### src/rtl/header_stripper.sv
// header_stripper: removes a fixed HEADER_SIZE-bit header from each Avalon-ST
// packet, checks it against expected_header and forwards only the payload
// with a regenerated sop. Mismatching and runt packets are dropped and
// reported with one-cycle pulses plus a saturating drop counter.
//
// Optional feature macro: HEADER_STRIPPER_CHECK_EN
//   defined   : header beats are compared; mismatching packets are dropped
//   undefined : header beats are stripped blindly, hdr_mismatch stays 0,
//               expected_header is unused; runt detection and drop_cnt remain
//
// Ports:
//   clk, rst_n              clock, asynchronous active-low reset
//   data_in_*               input stream  (valid, ready, sop, eop, data, empty)
//   expected_header         header to match, MSB-first, beat 0 in the top bits
//   data_out_*              payload stream (valid, ready, sop, eop, data, empty)
//   hdr_mismatch            pulse: packet dropped, header mismatch
//   hdr_runt                pulse: packet dropped, eop inside the header
//   proto_err               pulse: beat without sop discarded in IDLE
//   drop_cnt                dropped packet count, saturating
module header_stripper #(
  parameter int unsigned DATA_WIDTH  = 128,
  parameter int unsigned HEADER_SIZE = 256,
  parameter int unsigned CNT_WIDTH   = 16,
  localparam int unsigned EMPTY_W    = (DATA_WIDTH > 8) ? $clog2(DATA_WIDTH / 8) : 1
) (
  input  logic                   clk,
  input  logic                   rst_n,
  input  logic                   data_in_valid,
  output logic                   data_in_ready,
  input  logic                   data_in_sop,
  input  logic                   data_in_eop,
  input  logic [DATA_WIDTH-1:0]  data_in_data,
  input  logic [EMPTY_W-1:0]     data_in_empty,
  input  logic [HEADER_SIZE-1:0] expected_header,
  output logic                   data_out_valid,
  input  logic                   data_out_ready,
  output logic                   data_out_sop,
  output logic                   data_out_eop,
  output logic [DATA_WIDTH-1:0]  data_out_data,
  output logic [EMPTY_W-1:0]     data_out_empty,
  output logic                   hdr_mismatch,
  output logic                   hdr_runt,
  output logic                   proto_err,
  output logic [CNT_WIDTH-1:0]   drop_cnt
);

  localparam int unsigned HDR_BEATS = HEADER_SIZE / DATA_WIDTH;
  localparam int unsigned CNTR_W    = (HDR_BEATS > 1) ? $clog2(HDR_BEATS) : 1;
  localparam logic [CNTR_W-1:0] LAST_BEAT = CNTR_W'(HDR_BEATS - 1);

  typedef enum logic [1:0] {IDLE, HEADER, DATA, DROP} state_t;

  state_t              state;
  logic [CNTR_W-1:0]   beat_cntr;
  logic                mismatch_acc;
  logic                first_pl;
  logic                xfer;
  logic                beat_mm;

  function automatic logic [CNT_WIDTH-1:0] sat_inc(input logic [CNT_WIDTH-1:0] v);
    return (&v) ? v : v + CNT_WIDTH'(1);
  endfunction

  // Outside DATA the input is never back-pressured; in DATA it is a wire-through.
  always_comb begin
    data_in_ready  = (state == DATA) ? data_out_ready : 1'b1;
    data_out_valid = (state == DATA) & data_in_valid;
    data_out_sop   = (state == DATA) & first_pl;
    data_out_eop   = (state == DATA) & data_in_eop;
    data_out_data  = data_in_data;
    data_out_empty = ((state == DATA) && data_in_eop) ? data_in_empty : '0;
  end

  assign xfer = data_in_valid & data_in_ready;

`ifdef HEADER_STRIPPER_CHECK_EN
  logic [CNTR_W-1:0]     sel_k;
  logic [DATA_WIDTH-1:0] exp_beat;

  // In IDLE the incoming beat is always header beat 0.
  assign sel_k = (state == HEADER) ? beat_cntr : '0;

  always_comb begin
    exp_beat = '0;
    for (int k = 0; k < HDR_BEATS; k++) begin
      if (CNTR_W'(k) == sel_k)
        exp_beat = expected_header[HEADER_SIZE-1-k*DATA_WIDTH -: DATA_WIDTH];
    end
  end

  assign beat_mm = (data_in_data != exp_beat);
`else
  logic unused_hdr;
  assign unused_hdr = ^expected_header;
  assign beat_mm    = 1'b0;
`endif

  // Packet FSM, registered pulses and drop counter.
  always_ff @(posedge clk or negedge rst_n) begin
    if (!rst_n) begin
      state        <= IDLE;
      beat_cntr    <= '0;
      mismatch_acc <= 1'b0;
      first_pl     <= 1'b0;
      drop_cnt     <= '0;
      hdr_mismatch <= 1'b0;
      hdr_runt     <= 1'b0;
      proto_err    <= 1'b0;
    end else begin
      hdr_mismatch <= 1'b0;
      hdr_runt     <= 1'b0;
      proto_err    <= 1'b0;
      case (state)
        IDLE: begin
          if (xfer) begin
            if (!data_in_sop) begin
              proto_err <= 1'b1;
            end else if (data_in_eop) begin
              hdr_runt <= 1'b1;
              drop_cnt <= sat_inc(drop_cnt);
            end else if (HDR_BEATS == 1) begin
              if (beat_mm) begin
                hdr_mismatch <= 1'b1;
                state        <= DROP;
              end else begin
                first_pl <= 1'b1;
                state    <= DATA;
              end
            end else begin
              mismatch_acc <= beat_mm;
              beat_cntr    <= CNTR_W'(1);
              state        <= HEADER;
            end
          end
        end
        HEADER: begin
          if (xfer) begin
            if (data_in_eop) begin
              // Runt wins over a pending mismatch.
              hdr_runt     <= 1'b1;
              drop_cnt     <= sat_inc(drop_cnt);
              beat_cntr    <= '0;
              mismatch_acc <= 1'b0;
              state        <= IDLE;
            end else if (beat_cntr == LAST_BEAT) begin
              beat_cntr    <= '0;
              mismatch_acc <= 1'b0;
              if (mismatch_acc | beat_mm) begin
                hdr_mismatch <= 1'b1;
                state        <= DROP;
              end else begin
                first_pl <= 1'b1;
                state    <= DATA;
              end
            end else begin
              mismatch_acc <= mismatch_acc | beat_mm;
              beat_cntr    <= beat_cntr + CNTR_W'(1);
            end
          end
        end
        DATA: begin
          if (xfer) begin
            first_pl <= 1'b0;
            if (data_in_eop) begin
              beat_cntr    <= '0;
              mismatch_acc <= 1'b0;
              state        <= IDLE;
            end
          end
        end
        DROP: begin
          if (xfer && data_in_eop) begin
            drop_cnt <= sat_inc(drop_cnt);
            state    <= IDLE;
          end
        end
        default: state <= IDLE;
      endcase
    end
  end

endmodule
### config.mk
export PLATFORM = ihp-sg13g2
export DESIGN_NAME = header_stripper
export DESIGN_NICKNAME = d
export VERILOG_FILES = /design/src/rtl/header_stripper.sv
export SDC_FILE = /design/constraint.sdc
export NUM_CORES = 1
export LEC_CHECK = 0
export ABC_AREA = 1
export CAP_MARGIN = 20
export CORE_AREA = 30 30 159 162
export DETAILED_ROUTE_END_ITERATION = 6
export DIE_AREA = 0 0 189 192
export DONT_BUFFER_PORTS = 1
export GPL_ROUTABILITY_DRIVEN = 0
export PLACE_DENSITY = 0.34
export SLEW_MARGIN = 10
export SYNTH_ARGS = -nofsm -noshare
export SYNTH_HDL_FRONTEND = slang
export SYNTH_SLANG_ARGS = --single-unit
### constraint.sdc
create_clock -name clk -period 3.07 [get_ports clk]
set_input_delay 0.307 -clock clk [delete_from_list [all_inputs] [get_ports clk]]
set_output_delay 0.307 -clock clk [all_outputs]
set_load 0.05 [all_outputs]
### ihp-sg13g2_excerpts/config.mk
# From ihp-sg13g2/config.mk (excerpt)
# A value set with ?= is a default, which the design's own settings replace.
export DONT_USE_CELLS += \
sg13g2_lgcp_1 \
sg13g2_sighold \
sg13g2_slgcp_1 \
sg13g2_dfrbp_2
export IO_PLACER_V ?= Metal2
export IO_PLACER_H ?= Metal3
export MIN_ROUTING_LAYER    ?= Metal2
export MAX_ROUTING_LAYER    ?= Metal5
### ihp-sg13g2_excerpts/tech.lef
# From ihp-sg13g2/lef/sg13g2_tech.lef (excerpt)
LAYER Metal1
  TYPE ROUTING ;
  DIRECTION HORIZONTAL ;
  PITCH 0.42 ;
  WIDTH 0.16 ;
END Metal1
LAYER Metal2
  TYPE ROUTING ;
  DIRECTION VERTICAL ;
  PITCH 0.48 ;
  WIDTH 0.20 ;
END Metal2
LAYER Metal3
  TYPE ROUTING ;
  DIRECTION HORIZONTAL ;
  PITCH 0.42 ;
  WIDTH 0.20 ;
END Metal3
LAYER Metal4
  TYPE ROUTING ;
  DIRECTION VERTICAL ;
  PITCH 0.48 ;
  WIDTH 0.20 ;
END Metal4
LAYER Metal5
  TYPE ROUTING ;
  DIRECTION HORIZONTAL ;
  PITCH 0.42 ;
  WIDTH 0.20 ;
END Metal5
# From ihp-sg13g2/lef/sg13g2_stdcell.lef (excerpt)
SITE CoreSite
  CLASS CORE ;
  SIZE 0.48 BY 3.78 ;
END CoreSite
### ihp-sg13g2_excerpts/setRC.tcl
# From ihp-sg13g2/setRC.tcl (excerpt)
# Resistance in kohm and capacitance in pF, per um of wire. Final timing uses extracted values instead.
set_layer_rc -layer Metal2 -resistance 2.53519E-03 -capacitance 1.69121E-04
set_layer_rc -layer Metal3 -resistance 1.54329E-03 -capacitance 1.82832E-04
set_layer_rc -layer Metal4 -resistance 6.31424E-04 -capacitance 1.66454E-04
set_layer_rc -layer Metal5 -resistance 6.84051E-04 -capacitance 8.57431E-05
set_wire_rc -signal -resistance 2.07259E-03 -capacitance 1.73072E-04
set_wire_rc -clock -resistance 2.48603E-03 -capacitance 1.44812E-04
### ihp-sg13g2_excerpts/cells.lib
/* An excerpt, not the whole library; the values are those that the flow read. It holds, for a
   selection of cell families, the type with the most total area after synthesis of run 1. It also
   covers part of the worst setup path after layout of run 1. Some of that path's arcs have their
   delay table, with only the index points near the path's slews and loads. Other cells, attributes
   and tables are omitted. */
/* ihp-sg13g2/lib/sg13g2_stdcell_typ_1p20V_25C.lib */
library (sg13g2_stdcell_typ_1p20V_25C) {
  delay_model : table_lookup;
  capacitive_load_unit (1,pf);
  leakage_power_unit : "1pW";
  time_unit : "1ns";
  voltage_unit : "1V";
  input_threshold_pct_fall : 50;
  input_threshold_pct_rise : 50;
  nom_temperature : 25;
  nom_voltage : 1.2;
  output_threshold_pct_fall : 50;
  output_threshold_pct_rise : 50;
  slew_lower_threshold_pct_fall : 20;
  slew_lower_threshold_pct_rise : 20;
  slew_upper_threshold_pct_fall : 80;
  slew_upper_threshold_pct_rise : 80;
  operating_conditions (sg13g2_stdcell_typ_1p20V_25C) {
    process : 1;
    temperature : 25;
    voltage : 1.2;
  }
  lu_table_template (TIMING_DELAY_7x7ds1) {
    variable_1 : input_net_transition;
    variable_2 : total_output_net_capacitance;
  }
  cell (sg13g2_buf_1) {
    area : 7.2576;
    cell_leakage_power : 110.317;
    pin (X) {
      direction : "output";
      function : "A";
      timing () {
        related_pin : "A";
        timing_sense : positive_unate;
        timing_type : combinational;
        cell_rise (TIMING_DELAY_7x7ds1) {
          index_1 ("0.0186, 0.0966, 0.174");
          index_2 ("0.0234, 0.039");
          values ( \
            "0.115315, 0.158891", \
            "0.149228, 0.192875", \
            "0.170779, 0.214343" \
          );
        }
      }
    }
    pin (A) {
      direction : "input";
      capacitance : 0.00226339;
    }
  }
  cell (sg13g2_dfrbpq_1) {
    area : 48.9888;
    cell_leakage_power : 510.516;
    pin (Q) {
      direction : "output";
      function : "IQ";
      timing () {
        related_pin : "CLK";
        timing_sense : non_unate;
        timing_type : rising_edge;
        cell_rise (TIMING_DELAY_7x7ds1) {
          index_1 ("0.0186, 0.0966");
          index_2 ("0.0648, 0.108, 0.18");
          values ( \
            "0.336742, 0.456284, 0.655461", \
            "0.374646, 0.494267, 0.693571" \
          );
        }
      }
    }
    pin (CLK) {
      direction : "input";
      capacitance : 0.00276968;
    }
    pin (D) {
      direction : "input";
      capacitance : 0.00141962;
    }
    pin (RESET_B) {
      direction : "input";
      capacitance : 0.00508666;
    }
    ff (IQ,IQN) {
      clear : "RESET_B'";
      clocked_on : "CLK";
      next_state : "D";
    }
  }
  cell (sg13g2_nand2_1) {
    area : 7.2576;
    cell_leakage_power : 81.2456;
    pin (Y) {
      direction : "output";
      function : "!(A*B)";
      timing () {
        related_pin : "A";
        timing_sense : negative_unate;
        timing_type : combinational;
        cell_fall (TIMING_DELAY_7x7ds1) {
          index_1 ("0.0966, 0.174");
          index_2 ("0.001, 0.0234");
          values ( \
            "0.0529312, 0.165599", \
            "0.0657727, 0.201198" \
          );
        }
      }
    }
    pin (A) {
      direction : "input";
      capacitance : 0.00288593;
    }
    pin (B) {
      direction : "input";
      capacitance : 0.00297812;
    }
  }
  cell (sg13g2_nand3_1) {
    area : 9.072;
    pin (Y) {
      direction : "output";
      function : "!(A*B*C)";
      timing () {
        related_pin : "A";
        timing_sense : negative_unate;
        timing_type : combinational;
        cell_fall (TIMING_DELAY_7x7ds1) {
          index_1 ("0.0966, 0.174");
          index_2 ("0.001, 0.0234, 0.039, 0.0648");
          values ( \
            "0.0694206, 0.217081, 0.310674, 0.464647", \
            "0.0856332, 0.252329, 0.347774, 0.502035" \
          );
        }
      }
    }
    pin (A) {
      direction : "input";
      capacitance : 0.00287977;
    }
    pin (B) {
      direction : "input";
      capacitance : 0.00300949;
    }
    pin (C) {
      direction : "input";
      capacitance : 0.00297917;
    }
  }
  cell (sg13g2_nor3_2) {
    area : 16.3296;
    pin (Y) {
      direction : "output";
      function : "!(A+B+C)";
      timing () {
        related_pin : "C";
        timing_sense : negative_unate;
        timing_type : combinational;
        cell_rise (TIMING_DELAY_7x7ds1) {
          index_1 ("0.0186, 0.0966, 0.174, 0.3294");
          index_2 ("0.001, 0.0468");
          values ( \
            "0.0462979, 0.253526", \
            "0.0695274, 0.282839", \
            "0.0837911, 0.313448", \
            "0.103388, 0.372808" \
          );
        }
      }
    }
    pin (A) {
      direction : "input";
      capacitance : 0.00575969;
    }
    pin (B) {
      direction : "input";
      capacitance : 0.0057518;
    }
    pin (C) {
      direction : "input";
      capacitance : 0.00557185;
    }
  }
}
Cells and area after synthesis of run 1, for the excerpt's cell types
{ "synth_cells_by_type": {"columns": ["cell_type", "n", "total_area_um2"], "rows": [
  ["dfrbpq_1", 22, 1077.8],
  ["buf_1", 130, 943.5],
  ["nand2_1", 36, 261.3],
  ["nand3_1", 20, 181.4],
  ["nor3_2", 3, 49.0],
  ["other types (18)", 80, 674.9],
  ["all cells", 291, 3187.9]
]} }

Worst setup path after layout of run 1, arc by arc
With extracted wires. A load is pins plus wire; the timer also models wire resistance, so a delay can differ from the table's value at that load.
{ "layout_path_start": {"path_type": "reg-to-reg", "launch_clock_arrival_ns": 0.1920} }
{ "layout_path_arcs": {"columns": ["cell_type", "pins", "edges", "wire_delay_in_ns", "input_slew_ns", "output_load_pF", "arc_delay_ns", "t_out_ns"], "rows": [
  ["dfrbpq_1", "CLK->Q", "rise->rise", 0.0000, 0.0474, 0.0778, 0.3855, 0.5775],
  ["nand2_2", "A->Y", "rise->fall", 0.0004, 0.3177, 0.0167, 0.1376, 0.7156],
  ["nor3_2", "C->Y", "fall->rise", 0.0002, 0.1052, 0.0097, 0.1119, 0.8277],
  ["nand4_1", "A->Y", "rise->fall", 0.0001, 0.1050, 0.0206, 0.2498, 1.0776],
  ["nor3_2", "C->Y", "fall->rise", 0.0002, 0.2764, 0.0078, 0.1347, 1.2124],
  ["nand4_1", "A->Y", "rise->fall", 0.0001, 0.1184, 0.0177, 0.2303, 1.4428],
  ["nor3_2", "C->Y", "fall->rise", 0.0003, 0.2476, 0.0161, 0.1750, 1.6181],
  ["nand3_1", "A->Y", "rise->fall", 0.0002, 0.1589, 0.0250, 0.2550, 1.8733],
  ["nand2_2", "A->Y", "fall->rise", 0.0004, 0.2453, 0.0241, 0.1204, 1.9941],
  ["buf_1", "A->X", "rise->rise", 0.0001, 0.0991, 0.0348, 0.1814, 2.1756],
  ["nand2_1", "A->Y", "rise->fall", 0.0009, 0.1476, 0.0033, 0.0744, 2.2510],
  ["nand2_1", "A->Y", "fall->rise", 0.0000, 0.0620, 0.0030, 0.0412, 2.2922]
]} }
{ "layout_path_end": {"t_arrival_ns": 2.2922, "required_ns": 3.1427, "slack_ns": 0.8505} }

==> results of run 1 <==
==> sequential cells by signal, summed over array words and instances, names as in the netlist <==
| name | cells |
|---|---|
| drop_cnt | 16 |
| proto_err | 1 |
| state | 2 |
| hdr_runt | 1 |
| beat_cntr | 1 |
| first_pl | 1 |
==> cells in the mapped netlist <==
| library cell | count |
|---|---|
| a21oi_1 | 6 |
| a22oi_1 | 1 |
| and2_1 | 3 |
| buf_1 | 130 |
| buf_4 | 2 |
| buf_8 | 1 |
| dfrbpq_1 | 22 |
| inv_1 | 22 |
| nand2_1 | 36 |
| nand2_2 | 2 |
| nand2b_1 | 2 |
| nand3_1 | 20 |
| nand4_1 | 2 |
| nor2_1 | 18 |
| nor2b_1 | 7 |
| nor3_1 | 2 |
| nor3_2 | 3 |
| nor4_1 | 1 |
| o21ai_1 | 4 |
| or2_1 | 1 |
| tielo | 1 |
| xnor2_1 | 2 |
| xor2_1 | 3 |
==> per-stage QoR <==
stage	util, %	hold slack [ps]	setup WS [ps]
finish	13.94	176.0	850.5
global route	13.94	162.8	568.8
CTS	13.94	168.9	787.7
detailed placement	13.43	294.4	811.2
global placement	13.43	288.1	809.4
floorplan	-	269.8	1352
==> layer usage <==
layer | up-vias | part of all wire (%)
Metal1 | 542 | -
Metal2 | 536 | 38
Metal3 | 86 | 52
Metal4 | 2 | 9.2
Metal5 | - | 0.014
==> layout make-up <==
cell class,count,share of cell area [%]
Clock buffer,5,3.150
Clock inverter,2,0.4724
Inverter,22,5.197
Multi-Input combinational cell,113,42.83
Sequential cell,22,46.77
Tie cell,1,0.3150
Timing Repair Buffer,4,1.260
==> report_power, final <==
part           internal [W]  total [W]  switching (W)
Sequential         0.000463   0.000547      0.0000842
Combinational     0.0000554   0.000171       0.000115
Clock             0.0000621   0.000131      0.0000683
Total              0.000580   0.000849       0.000268
==> cells by family (layout without fill, tap and decap cells) <==
kind of cell / count (synthesis) / in the layout
XOR/XNOR: 5 / 5
AND/OR/NAND/NOR: 97 / 97
other: 1 / 1
buffers and inverters: 155 / 33
AO/OA/AOI/OAI: 11 / 11
flip-flops: 22 / 22
==> final timing paths <==
path                        startpoint  depth (start not counted)            to  slack, ps
hold / removal             data_in_sop                          1     proto_err        180
max in group asynchronous        rst_n                          0      state[1]       2830
min in group asynchronous        rst_n                          0   drop_cnt[9]        210
setup / recovery           drop_cnt[0]                         11  drop_cnt[11]        850
setup reg to reg           drop_cnt[0]                         11  drop_cnt[11]        850
hold reg to reg              beat_cntr                          2     beat_cntr        300
==> impl_metrics.prom, run 1 <==
# TYPE chip_impl_metric gauge
chip_impl_metric{name="area.sequential",unit="µm²"} 1078
chip_impl_info{name="crit_top_cell",value="nor3_2"} 1
chip_impl_metric{name="floorplan.rows",unit=""} 34
chip_impl_metric{name="antenna_left",unit=""} 0
chip_impl_metric{name="fillerInstances",unit=""} 1256
chip_impl_metric{name="synth.mux.area_fraction",unit="%"} 0
chip_impl_info{name="worst-setup-path-type",value="reg -> reg"} 1
chip_impl_metric{name="viasPerCell",unit=""} 6.899
chip_impl_metric{name="die_h",unit="µm"} 192
chip_impl_metric{name="antenna_found_initial",unit=""} 0
chip_impl_info{name="synth_comb_area_leader",value="buffers and inverters"} 1
chip_impl_info{name="critical_path.cell_chain",value="nand2_2 -> nor3_2 -> nand4_1 -> nor3_2 -> nand4_1 -> nor3_2 -> nand3_1 -> nand2_2 -> buf_1 -> nand2_1 -> nand2_1"} 1
chip_impl_metric{name="max-cap-violations",unit=""} 0
chip_impl_metric{name="required",unit="ps"} 3140
chip_impl_metric{name="metal4_length",unit="µm"} 651
chip_impl_metric{name="grt_use_metal2",unit="%"} 4.490
chip_impl_metric{name="num-nets-final",unit=""} 563
chip_impl_metric{name="worst_slew_margin_rel",unit="%"} 80.44
chip_impl_metric{name="grt_usage",unit="%"} 2.575
chip_impl_metric{name="grt_start_max_net_pins",unit=""} 23
chip_impl_metric{name="achievable-frequency",unit="GHz"} 0.4505
chip_impl_metric{name="synth_simple_gate_area_share",unit="%"} 25.50
chip_impl_info{name="kind_of_capture_point_of_the_worst_setup_path",value="flip-flop"} 1
chip_impl_info{name="grt-busiest-layer",value="Metal3"} 1
chip_impl_metric{name="drt_iter0_drc",unit=""} 24
chip_impl_metric{name="cts_num_sinks",unit=""} 22
chip_impl_metric{name="num_cts_buffers",unit=""} 5
chip_impl_metric{name="holdBufCountCts",unit=""} 0
chip_impl_metric{name="detail_route.wirelength",unit="mm"} 7.047
chip_impl_metric{name="clk_latency",unit="ps"} 190
chip_impl_metric{name="route.vias.total",unit=""} 1166
chip_impl_metric{name="netlist.area_leader.share",unit="%"} 33.81
chip_impl_metric{name="yosys.area_share.xor_xnor",unit="%"} 2.277
chip_impl_metric{name="final_layout_size_suffix_gt1_share",unit="%"} 5.917
chip_impl_metric{name="dieArea",unit="µm²"} 36290
chip_impl_metric{name="num_io_pins",unit=""} 549
chip_impl_metric{name="longest_individual_stage_delay_on_the_worst_path",unit="ps"} 390
chip_impl_metric{name="cts_setup_buffers",unit=""} 0
chip_impl_info{name="synthTopCellsByArea",value="dfrbpq_1 (34%), buf_1 (30%), nand2_1 (8.2%), nand3_1 (5.7%), nor2_1 (4.1%)"} 1
chip_impl_metric{name="finalSetupViolCount",unit=""} 0
chip_impl_info{name="cts_tree",value="built"} 1
chip_impl_metric{name="gr-usage-metal3",unit="%"} 4.707
chip_impl_metric{name="initial_utilization",unit="%"} 19.28
chip_impl_metric{name="core_box_area",unit="µm²"} 16530
chip_impl_metric{name="skew",unit="ps"} 4.134
chip_impl_metric{name="drc",unit=""} 0
chip_impl_metric{name="clk_transition_reported_paths",unit="ps"} 50
chip_impl_metric{name="total_negative_slack_for_setup_checks",unit="ps"} 0
chip_impl_metric{name="detail_route.wirelength.metal2",unit="mm"} 2.708
chip_impl_info{name="rsz0062_at_grt",value="no"} 1
chip_impl_metric{name="io_buffer_count",unit=""} 0
chip_impl_info{name="critPathSlowestCell",value="dfrbpq_1"} 1
chip_impl_metric{name="synthToLayoutAreaGrowth",unit="%"} -27.72
chip_impl_metric{name="htreeDepth",unit=""} 2
chip_impl_metric{name="synth.net_count",unit=""} 685
chip_impl_info{name="hp-class",value="in -> reg"} 1
chip_impl_metric{name="pwr_density_cell",unit="nW/µm²"} 368.4
chip_impl_metric{name="average_instance_area_after_synthesis",unit="µm²"} 10.95
chip_impl_metric{name="multi_input_area",unit="µm²"} 987.0
chip_impl_metric{name="ctsResizeCount",unit=""} 0
chip_impl_metric{name="final_instance_count_without_filler_cells",unit=""} 169
chip_impl_info{name="clock_root_buffer",value="buf_4"} 1
chip_impl_metric{name="synthDistinctLibCells",unit=""} 23
chip_impl_metric{name="post-place-cells",unit=""} 162
chip_impl_metric{name="synthesized_area",unit="µm²"} 3188
chip_impl_metric{name="worst_ep_arrival_time",unit="ps"} 2290
chip_impl_metric{name="synth-compound-area-share",unit="%"} 3.186
chip_impl_metric{name="leakagePower",unit="nW"} 884.0
chip_impl_metric{name="worst-slew-pin-transition",unit="ps"} 490.4
chip_impl_info{name="synth_top_area_cell",value="dfrbpq_1"} 1
chip_impl_metric{name="critPathBufInv",unit=""} 1
chip_impl_metric{name="synth-seq-area-share",unit="%"} 33.81
chip_impl_metric{name="hpwl",unit="mm"} 5.758
chip_impl_metric{name="synth_warnings",unit=""} 1
chip_impl_metric{name="detailed_place.area",unit="µm²"} 2221
chip_impl_metric{name="drv_fanout",unit=""} 0
chip_impl_metric{name="grt_pass1_vias",unit=""} 1234
chip_impl_metric{name="globalRoutemetal4Util",unit="%"} 1.196
chip_impl_metric{name="cts_max_path_buffers",unit=""} 2
chip_impl_metric{name="postSynthRegisterBits",unit=""} 22
chip_impl_info{name="final_common_cell",value="nand2_1"} 1
chip_impl_metric{name="grt_overflow_total",unit=""} 0
chip_impl_metric{name="tap-cell-count",unit=""} 0
chip_impl_info{name="timing.critical_path.max_delay_family",value="simple AND/OR/NAND/NOR gates"} 1
chip_impl_metric{name="wl_metal3",unit="mm"} 3.685
chip_impl_metric{name="report.final.hold_viol_count",unit=""} 0
chip_impl_metric{name="first_pass_grt_wire_length",unit="mm"} 9.885
chip_impl_metric{name="first_pass_iters",unit=""} 4
chip_impl_metric{name="slew_viol_final",unit=""} 0
chip_impl_metric{name="postLayoutCellArea",unit="µm²"} 2304
chip_impl_metric{name="p_total",unit="W"} 0.0008489
chip_impl_metric{name="diodes",unit=""} 0
chip_impl_info{name="mostFrequentLayoutCells",value="nand2_1 (36), inv_1 (24), dfrbpq_1 (22), nand3_1 (20), nor2_1 (18)"} 1
chip_impl_metric{name="routedWlPerCell",unit="µm"} 41.70
chip_impl_metric{name="vdd_drop_max",unit="µV"} 1019
chip_impl_metric{name="min_period",unit="ps"} 2220
chip_impl_info{name="run_status",value="completed"} 1
chip_impl_metric{name="synthCells",unit=""} 291
chip_impl_metric{name="fin_crit_sh",unit="%"} 72.30
chip_impl_info{name="critical_path.startpoint_type",value="flip-flop"} 1
chip_impl_metric{name="die-width",unit="µm"} 189
chip_impl_metric{name="worstPathMaxFanout",unit=""} 7
Power figures use the tool's default switching activity.
==> run 2: changes to the inputs <==
clock period = 2.1 ns   (was 3.07 ns; I/O delays follow)
==> run 2 against run 1 <==
  * Register-to-register slack got worse by 540 ps
  * Critical endpoint is now drop_cnt[9]
  * Non-clock buffer count up 23
  * Critical path type unchanged
  * Die area did not move
  * Wire length rose by 1.4%
  * Maximum frequency is 24% higher
  * Cell count increased by 14%
  * Design area grew 7.3%
  * Critical path depth grew 2
  * Flip-flop and latch count is the same
==> impl_metrics.prom, run 2 (synthesis gave the netlist of run 1 again) <==
# TYPE chip_impl_metric gauge
chip_impl_info{name="run_status",value="completed"} 1
chip_impl_metric{name="cts_num_sinks",unit=""} 22
chip_impl_metric{name="die_h",unit="µm"} 192
chip_impl_info{name="critical_path.startpoint_type",value="flip-flop"} 1
chip_impl_metric{name="vdd_drop_max",unit="µV"} 5955
chip_impl_metric{name="fin_crit_sh",unit="%"} 85.25
chip_impl_metric{name="finalSetupViolCount",unit=""} 0
chip_impl_metric{name="metal4_length",unit="µm"} 632
chip_impl_metric{name="worst_r2r_path_depth",unit=""} 13
chip_impl_metric{name="achievable-frequency",unit="GHz"} 0.5586
chip_impl_metric{name="post-place-cells",unit=""} 181
chip_impl_metric{name="grt_overflow_total",unit=""} 0
chip_impl_metric{name="synthToLayoutAreaGrowth",unit="%"} -22.42
chip_impl_metric{name="fillerInstances",unit=""} 1227
chip_impl_metric{name="grt_usage",unit="%"} 2.605
chip_impl_metric{name="worst_hold_path.num_cells",unit=""} 1
chip_impl_metric{name="final_instance_count_without_filler_cells",unit=""} 192
chip_impl_metric{name="slew_viol_final",unit=""} 0
chip_impl_metric{name="cts_max_path_buffers",unit=""} 2
chip_impl_info{name="top_register",value="drop_cnt"} 1
chip_impl_metric{name="final_layout_size_suffix_gt1_share",unit="%"} 5.729
chip_impl_metric{name="net_sw_share",unit="%"} 31.28
chip_impl_metric{name="skew",unit="ps"} 3.164
chip_impl_metric{name="antenna_left",unit=""} 0
chip_impl_metric{name="worst_slew_margin_rel",unit="%"} 80.94
chip_impl_info{name="worst-setup-path-type",value="reg -> reg"} 1
chip_impl_metric{name="worst_ep_arrival_time",unit="ps"} 1860
chip_impl_metric{name="num_io_pins",unit=""} 549
chip_impl_metric{name="p_sw",unit="W"} 0.0003933
chip_impl_info{name="rsz0062_at_grt",value="no"} 1
chip_impl_metric{name="detail_route.wirelength.metal2",unit="mm"} 2.725
chip_impl_metric{name="viasPerCell",unit=""} 6.250
chip_impl_metric{name="floorplan.rows",unit=""} 34
chip_impl_metric{name="detail_route.wirelength",unit="mm"} 7.148
chip_impl_metric{name="die-width",unit="µm"} 189
chip_impl_metric{name="largest_register_ff_count",unit=""} 16
chip_impl_metric{name="route.vias.total",unit=""} 1200
chip_impl_metric{name="drv_fanout",unit=""} 0
chip_impl_metric{name="required",unit="ps"} 2170
chip_impl_metric{name="hpwl",unit="mm"} 5.948
chip_impl_metric{name="dieArea",unit="µm²"} 36290
chip_impl_info{name="r2r-start",value="drop_cnt[1]"} 1
chip_impl_metric{name="drc",unit=""} 0
chip_impl_metric{name="max-cap-violations",unit=""} 0
chip_impl_metric{name="wl_metal3",unit="mm"} 3.789
chip_impl_info{name="final_common_cell",value="nand2_1"} 1
chip_impl_metric{name="pwr-share-comb",unit="%"} 28.0
chip_impl_metric{name="cell_internal_pwr",unit="W"} 0.0008634
chip_impl_metric{name="num-nets-final",unit=""} 586
chip_impl_metric{name="htreeDepth",unit=""} 2
chip_impl_metric{name="first_pass_grt_wire_length",unit="mm"} 9.957
chip_impl_info{name="setup.worst_path.start",value="drop_cnt[1]"} 1
chip_impl_info{name="top_routing_layer_in_use",value="Metal5"} 1
chip_impl_metric{name="core_box_area",unit="µm²"} 16530
chip_impl_metric{name="share_clk_of_total_power",unit="%"} 14.9
chip_impl_metric{name="grt_start_max_net_pins",unit=""} 23
chip_impl_info{name="clock_root_buffer",value="buf_4"} 1
chip_impl_metric{name="first_pass_iters",unit=""} 2
chip_impl_info{name="largest_registers",value="drop_cnt x16, state x2"} 1
chip_impl_metric{name="seq_power_share",unit="%"} 57.0
chip_impl_metric{name="io_buffer_count",unit=""} 0
chip_impl_metric{name="total_negative_slack_for_setup_checks",unit="ps"} 0
chip_impl_metric{name="worst-slew-pin-transition",unit="ps"} 478.0
chip_impl_metric{name="grt_pass1_vias",unit=""} 1273
chip_impl_metric{name="clk_latency",unit="ps"} 190
chip_impl_info{name="cts_tree",value="built"} 1
chip_impl_metric{name="antenna_found_initial",unit=""} 0
chip_impl_metric{name="worstPathMaxFanout",unit=""} 8
chip_impl_metric{name="holdBufCountCts",unit=""} 0
chip_impl_metric{name="pwr_density_cell",unit="nW/µm²"} 508.5
chip_impl_metric{name="initial_utilization",unit="%"} 19.28
chip_impl_info{name="mostFrequentLayoutCells",value="nand2_1 (36), buf_1 (26), inv_1 (24), dfrbpq_1 (22), nand3_1 (20)"} 1
chip_impl_metric{name="clk_transition_reported_paths",unit="ps"} 40
chip_impl_metric{name="report.final.hold_viol_count",unit=""} 0
chip_impl_metric{name="num_cts_buffers",unit=""} 5
chip_impl_info{name="kind_of_capture_point_of_the_worst_setup_path",value="flip-flop"} 1
chip_impl_metric{name="routedWlPerCell",unit="µm"} 37.23
chip_impl_info{name="hold_path.startpoint",value="data_in_sop"} 1
chip_impl_metric{name="leakagePower",unit="nW"} 878.7
chip_impl_metric{name="diodes",unit=""} 0
chip_impl_metric{name="drt_iter0_drc",unit=""} 36
chip_impl_info{name="hp-class",value="in -> reg"} 1
chip_impl_metric{name="tap-cell-count",unit=""} 0
chip_impl_metric{name="min_period",unit="ps"} 1790
==> run 2: stage by stage <==
stage               hold slack (ps)  setup slack [ps]  instance area (µm²)  total power (W)  util [%]
finish                        80.76             309.8                 2473         0.001258     14.96
global route                  69.96             19.80                 2473         0.001341     14.96
CTS                           74.06             107.5                 2442         0.001283     14.77
detailed placement            280.2             136.7                 2359         0.001091     14.27
global placement              281.4             133.3                 2359         0.001092     14.27
floorplan                     268.7             382.3                 3188         0.001263         -
==> run 2: critical path: stages (launching register included) <==
cell,delay (ps)
dfrbpq_1,200
nand2_2,80
nor3_2,100
nand4_1,170
nor3_2,130
nand4_1,250
nor3_2,180
nand3_1,100
buf_2,120
buf_1,70
buf_1,140
nand2_1,60
nand2_1,50
nand2_1,40
==> run 2: path summary, 6_finish.rpt <==
| path | slack (ps) | endpoint |
|---|---|---|
| min in group asynchronous | 120 | drop_cnt[8] |
| max | 310 | drop_cnt[9] |
| min reg2reg | 300 | beat_cntr |
| max in group asynchronous | 1960 | hdr_runt |
| max reg2reg | 310 | drop_cnt[9] |
| min | 80 | proto_err |
==> run 2: layer usage <==
layer   vias up  GRT usage (%)
Metal5        -              0
Metal4        2          1.196
Metal3       80          4.914
Metal2      531          4.354
Metal1      587              -
==> run 2: power groups by stage <==
stage	Sequential (W)	Combinational, W	Clock [W]
after global placement	0.000727	0.000365	0
after global routing	0.000726	0.000398	0.000217
after floorplan	0.000789	0.000474	0
after CTS	0.000720	0.000364	0.000200
final	0.000717	0.000353	0.000187
after detailed placement	0.000726	0.000365	0
==> run 2: area by class of cell <==
class / instances / area, µm² / share of cell area, %
flip-flops and latches: 22 / 1078 / 43.58
multi-input cells: 113 / 987.0 / 39.91
repair buffers: 27 / 197.8 / 7.997
inverters: 22 / 119.8 / 4.842
clock buffers: 5 / 72.58 / 2.935
clock inverters: 2 / 10.89 / 0.4402
tie cells: 1 / 7.258 / 0.2935
==> run 2: repair_timing <==
action	CTS	global route
resized for setup	0	0
endpoints found under the setup margin	0	9
setup buffers	0	4
==> run 3: changes to the inputs <==
MAX_ROUTING_LAYER = Metal4   (was not set)
SLEW_MARGIN = 20   (was 10)
==> run 3 against run 2 <==
  * Register-to-register slack about the same
  * Clock skew decreased by 0.60 ps
  * Die area unchanged
  * Combinational power about the same
  * Critical endpoint is now drop_cnt[5]
  * Largest cell class unchanged
==> impl_metrics.prom, run 3 (synthesis gave the netlist of run 1 again) <==
# TYPE chip_impl_metric gauge
chip_impl_info{name="run_status",value="completed"} 1
chip_impl_metric{name="first_pass_iters",unit=""} 4
chip_impl_metric{name="die_h",unit="µm"} 192
chip_impl_metric{name="fin_crit_sh",unit="%"} 84.83
chip_impl_metric{name="report.final.hold_viol_count",unit=""} 0
chip_impl_metric{name="required",unit="ps"} 2170
chip_impl_metric{name="first_pass_grt_wire_length",unit="mm"} 9.957
chip_impl_metric{name="clk_latency",unit="ps"} 190
chip_impl_info{name="worst-setup-path-type",value="reg -> reg"} 1
chip_impl_info{name="largest_registers",value="drop_cnt x16, state x2"} 1
chip_impl_metric{name="routedWlPerCell",unit="µm"} 37.25
chip_impl_metric{name="grt_pass1_vias",unit=""} 1287
chip_impl_info{name="grt-busiest-layer",value="Metal3"} 1
chip_impl_metric{name="synthToLayoutAreaGrowth",unit="%"} -22.25
chip_impl_metric{name="dieArea",unit="µm²"} 36290
chip_impl_info{name="top_register",value="drop_cnt"} 1
chip_impl_metric{name="grt_start_max_net_pins",unit=""} 23
chip_impl_metric{name="multi_input_area",unit="µm²"} 987.0
chip_impl_metric{name="cts_num_sinks",unit=""} 22
chip_impl_metric{name="antenna_found_initial",unit=""} 0
chip_impl_metric{name="floorplan.rows",unit=""} 34
chip_impl_metric{name="worst_slew_margin_rel",unit="%"} 80.92
chip_impl_metric{name="grt_overflow_total",unit=""} 0
chip_impl_metric{name="grt_usage",unit="%"} 3.613
chip_impl_metric{name="achievable-frequency",unit="GHz"} 0.5613
chip_impl_metric{name="num_cts_buffers",unit=""} 5
chip_impl_metric{name="vdd_drop_max",unit="µV"} 5954
chip_impl_metric{name="final_layout_size_suffix_gt1_share",unit="%"} 5.729
chip_impl_metric{name="slew_viol_final",unit=""} 0
chip_impl_metric{name="core_box_area",unit="µm²"} 16530
chip_impl_metric{name="worst_ep_arrival_time",unit="ps"} 1850
chip_impl_metric{name="num-nets-final",unit=""} 586
chip_impl_metric{name="area.sequential",unit="µm²"} 1078
chip_impl_metric{name="max-cap-violations",unit=""} 0
chip_impl_info{name="cts_tree",value="built"} 1
chip_impl_metric{name="postLayoutCoreUtil",unit="%"} 14.99
chip_impl_metric{name="skew",unit="ps"} 2.564
chip_impl_metric{name="io_buffer_count",unit=""} 0
chip_impl_metric{name="htreeDepth",unit=""} 2
chip_impl_metric{name="detail_route.wirelength",unit="mm"} 7.152
chip_impl_metric{name="clk_transition_reported_paths",unit="ps"} 50
chip_impl_metric{name="worst-slew-pin-transition",unit="ps"} 478.5
chip_impl_metric{name="tap-cell-count",unit=""} 0
chip_impl_metric{name="fillerInstances",unit=""} 1227
chip_impl_metric{name="total_negative_slack_for_setup_checks",unit="ps"} 0
chip_impl_info{name="rsz0062_at_grt",value="no"} 1
chip_impl_info{name="clock_root_buffer",value="buf_4"} 1
chip_impl_metric{name="drc",unit=""} 0
chip_impl_metric{name="worstPathMaxFanout",unit=""} 7
chip_impl_metric{name="worst_hold_path.num_cells",unit=""} 1
chip_impl_info{name="mostFrequentLayoutCells",value="nand2_1 (36), buf_1 (26), inv_1 (24), dfrbpq_1 (22), nand3_1 (20)"} 1
chip_impl_metric{name="drv_fanout",unit=""} 0
chip_impl_metric{name="drt_iter0_drc",unit=""} 33
chip_impl_info{name="critical_path.startpoint_type",value="flip-flop"} 1
chip_impl_metric{name="hpwl",unit="mm"} 5.948
chip_impl_metric{name="pwr_density_cell",unit="nW/µm²"} 507.3
chip_impl_metric{name="finalSetupViolCount",unit=""} 0
chip_impl_metric{name="largest_register_ff_count",unit=""} 16
chip_impl_metric{name="num_io_pins",unit=""} 549
chip_impl_metric{name="worst-r2r-setup-slack",unit="ps"} 320
chip_impl_metric{name="diodes",unit=""} 0
chip_impl_metric{name="globalRoutemetal4Util",unit="%"} 1.196
chip_impl_metric{name="antenna_left",unit=""} 0
chip_impl_metric{name="route.vias.total",unit=""} 1211
chip_impl_metric{name="initial_utilization",unit="%"} 19.28
chip_impl_metric{name="grt_use_metal2",unit="%"} 4.317
chip_impl_metric{name="gr-usage-metal3",unit="%"} 4.924
chip_impl_metric{name="worst_r2r_path_depth",unit=""} 12
chip_impl_info{name="hp-class",value="in -> reg"} 1
chip_impl_info{name="final_common_cell",value="nand2_1"} 1
chip_impl_metric{name="leakagePower",unit="nW"} 878.5
chip_impl_metric{name="ctsResizeCount",unit=""} 0
chip_impl_metric{name="cts_max_path_buffers",unit=""} 2
chip_impl_metric{name="die-width",unit="µm"} 189
chip_impl_metric{name="viasPerCell",unit=""} 6.307
chip_impl_info{name="kind_of_capture_point_of_the_worst_setup_path",value="flip-flop"} 1
chip_impl_metric{name="min_period",unit="ps"} 1781
run 3: critical path, stage by stage, from the launching register on:
cell and delay [ps]:
dfrbpq_1 200, nand2_2 80, nor3_2 100, nand4_1 170, nor3_2 130, nand4_1 150
buf_4 120, nor3_2 120, nand3_1 180, nand2_2 150, buf_1 160, nand2_1 70
nand2_1 40
run 3: worst paths after layout:
check	endpoint	startpoint
min reg2reg	beat_cntr	beat_cntr
min	proto_err	data_in_sop
max reg2reg	drop_cnt[5]	drop_cnt[1]
max	drop_cnt[5]	drop_cnt[1]
min in group asynchronous	drop_cnt[8]	rst_n
max in group asynchronous	hdr_runt	rst_n
run 3: cell type report:
| class | count | area share, % |
|---|---|---|
| Timing Repair Buffer | 27 | 8.199 |
| Inverter | 22 | 4.832 |
| Clock inverter | 2 | 0.4392 |
| Clock buffer | 5 | 2.928 |
| Multi-Input combinational cell | 113 | 39.82 |
| Tie cell | 1 | 0.2928 |
| Sequential cell | 22 | 43.48 |
run 3: repair_timing:
action,in CTS,in global routing
setup buffers,0,4
setup endpoints to repair,0,8
hold buffers,0,0
run 3: report_power, final:
part           switching [W]  internal (W)  total, W
sequential         0.0000414      0.000676  0.000718
clock              0.0000961     0.0000907  0.000188
combinational       0.000256     0.0000965  0.000352
run 3: stage by stage:
step | cell area, µm² | hold slack [ps] | setup WS [ps] | total power, W | instances
after floorplan | 3188 | 268.7 | 382.3 | 0.001263 | 291
after global placement | 2359 | 281.4 | 133.3 | 0.001092 | 181
after CTS | 2442 | 74.06 | 107.5 | 0.001283 | 188
after global routing | 2478 | 69.96 | 64.32 | 0.001341 | 192
after detailed placement | 2359 | 280.2 | 136.7 | 0.001091 | 181
final | 2478 | 80.61 | 318.6 | 0.001257 | 192
run 3: metal layers:
layer | vias to the layer above | routed length (µm)
Metal5 | - | 0
Metal4 | 0 | 635
Metal3 | 86 | 3802
Metal2 | 536 | 2715
Metal1 | 589 | -
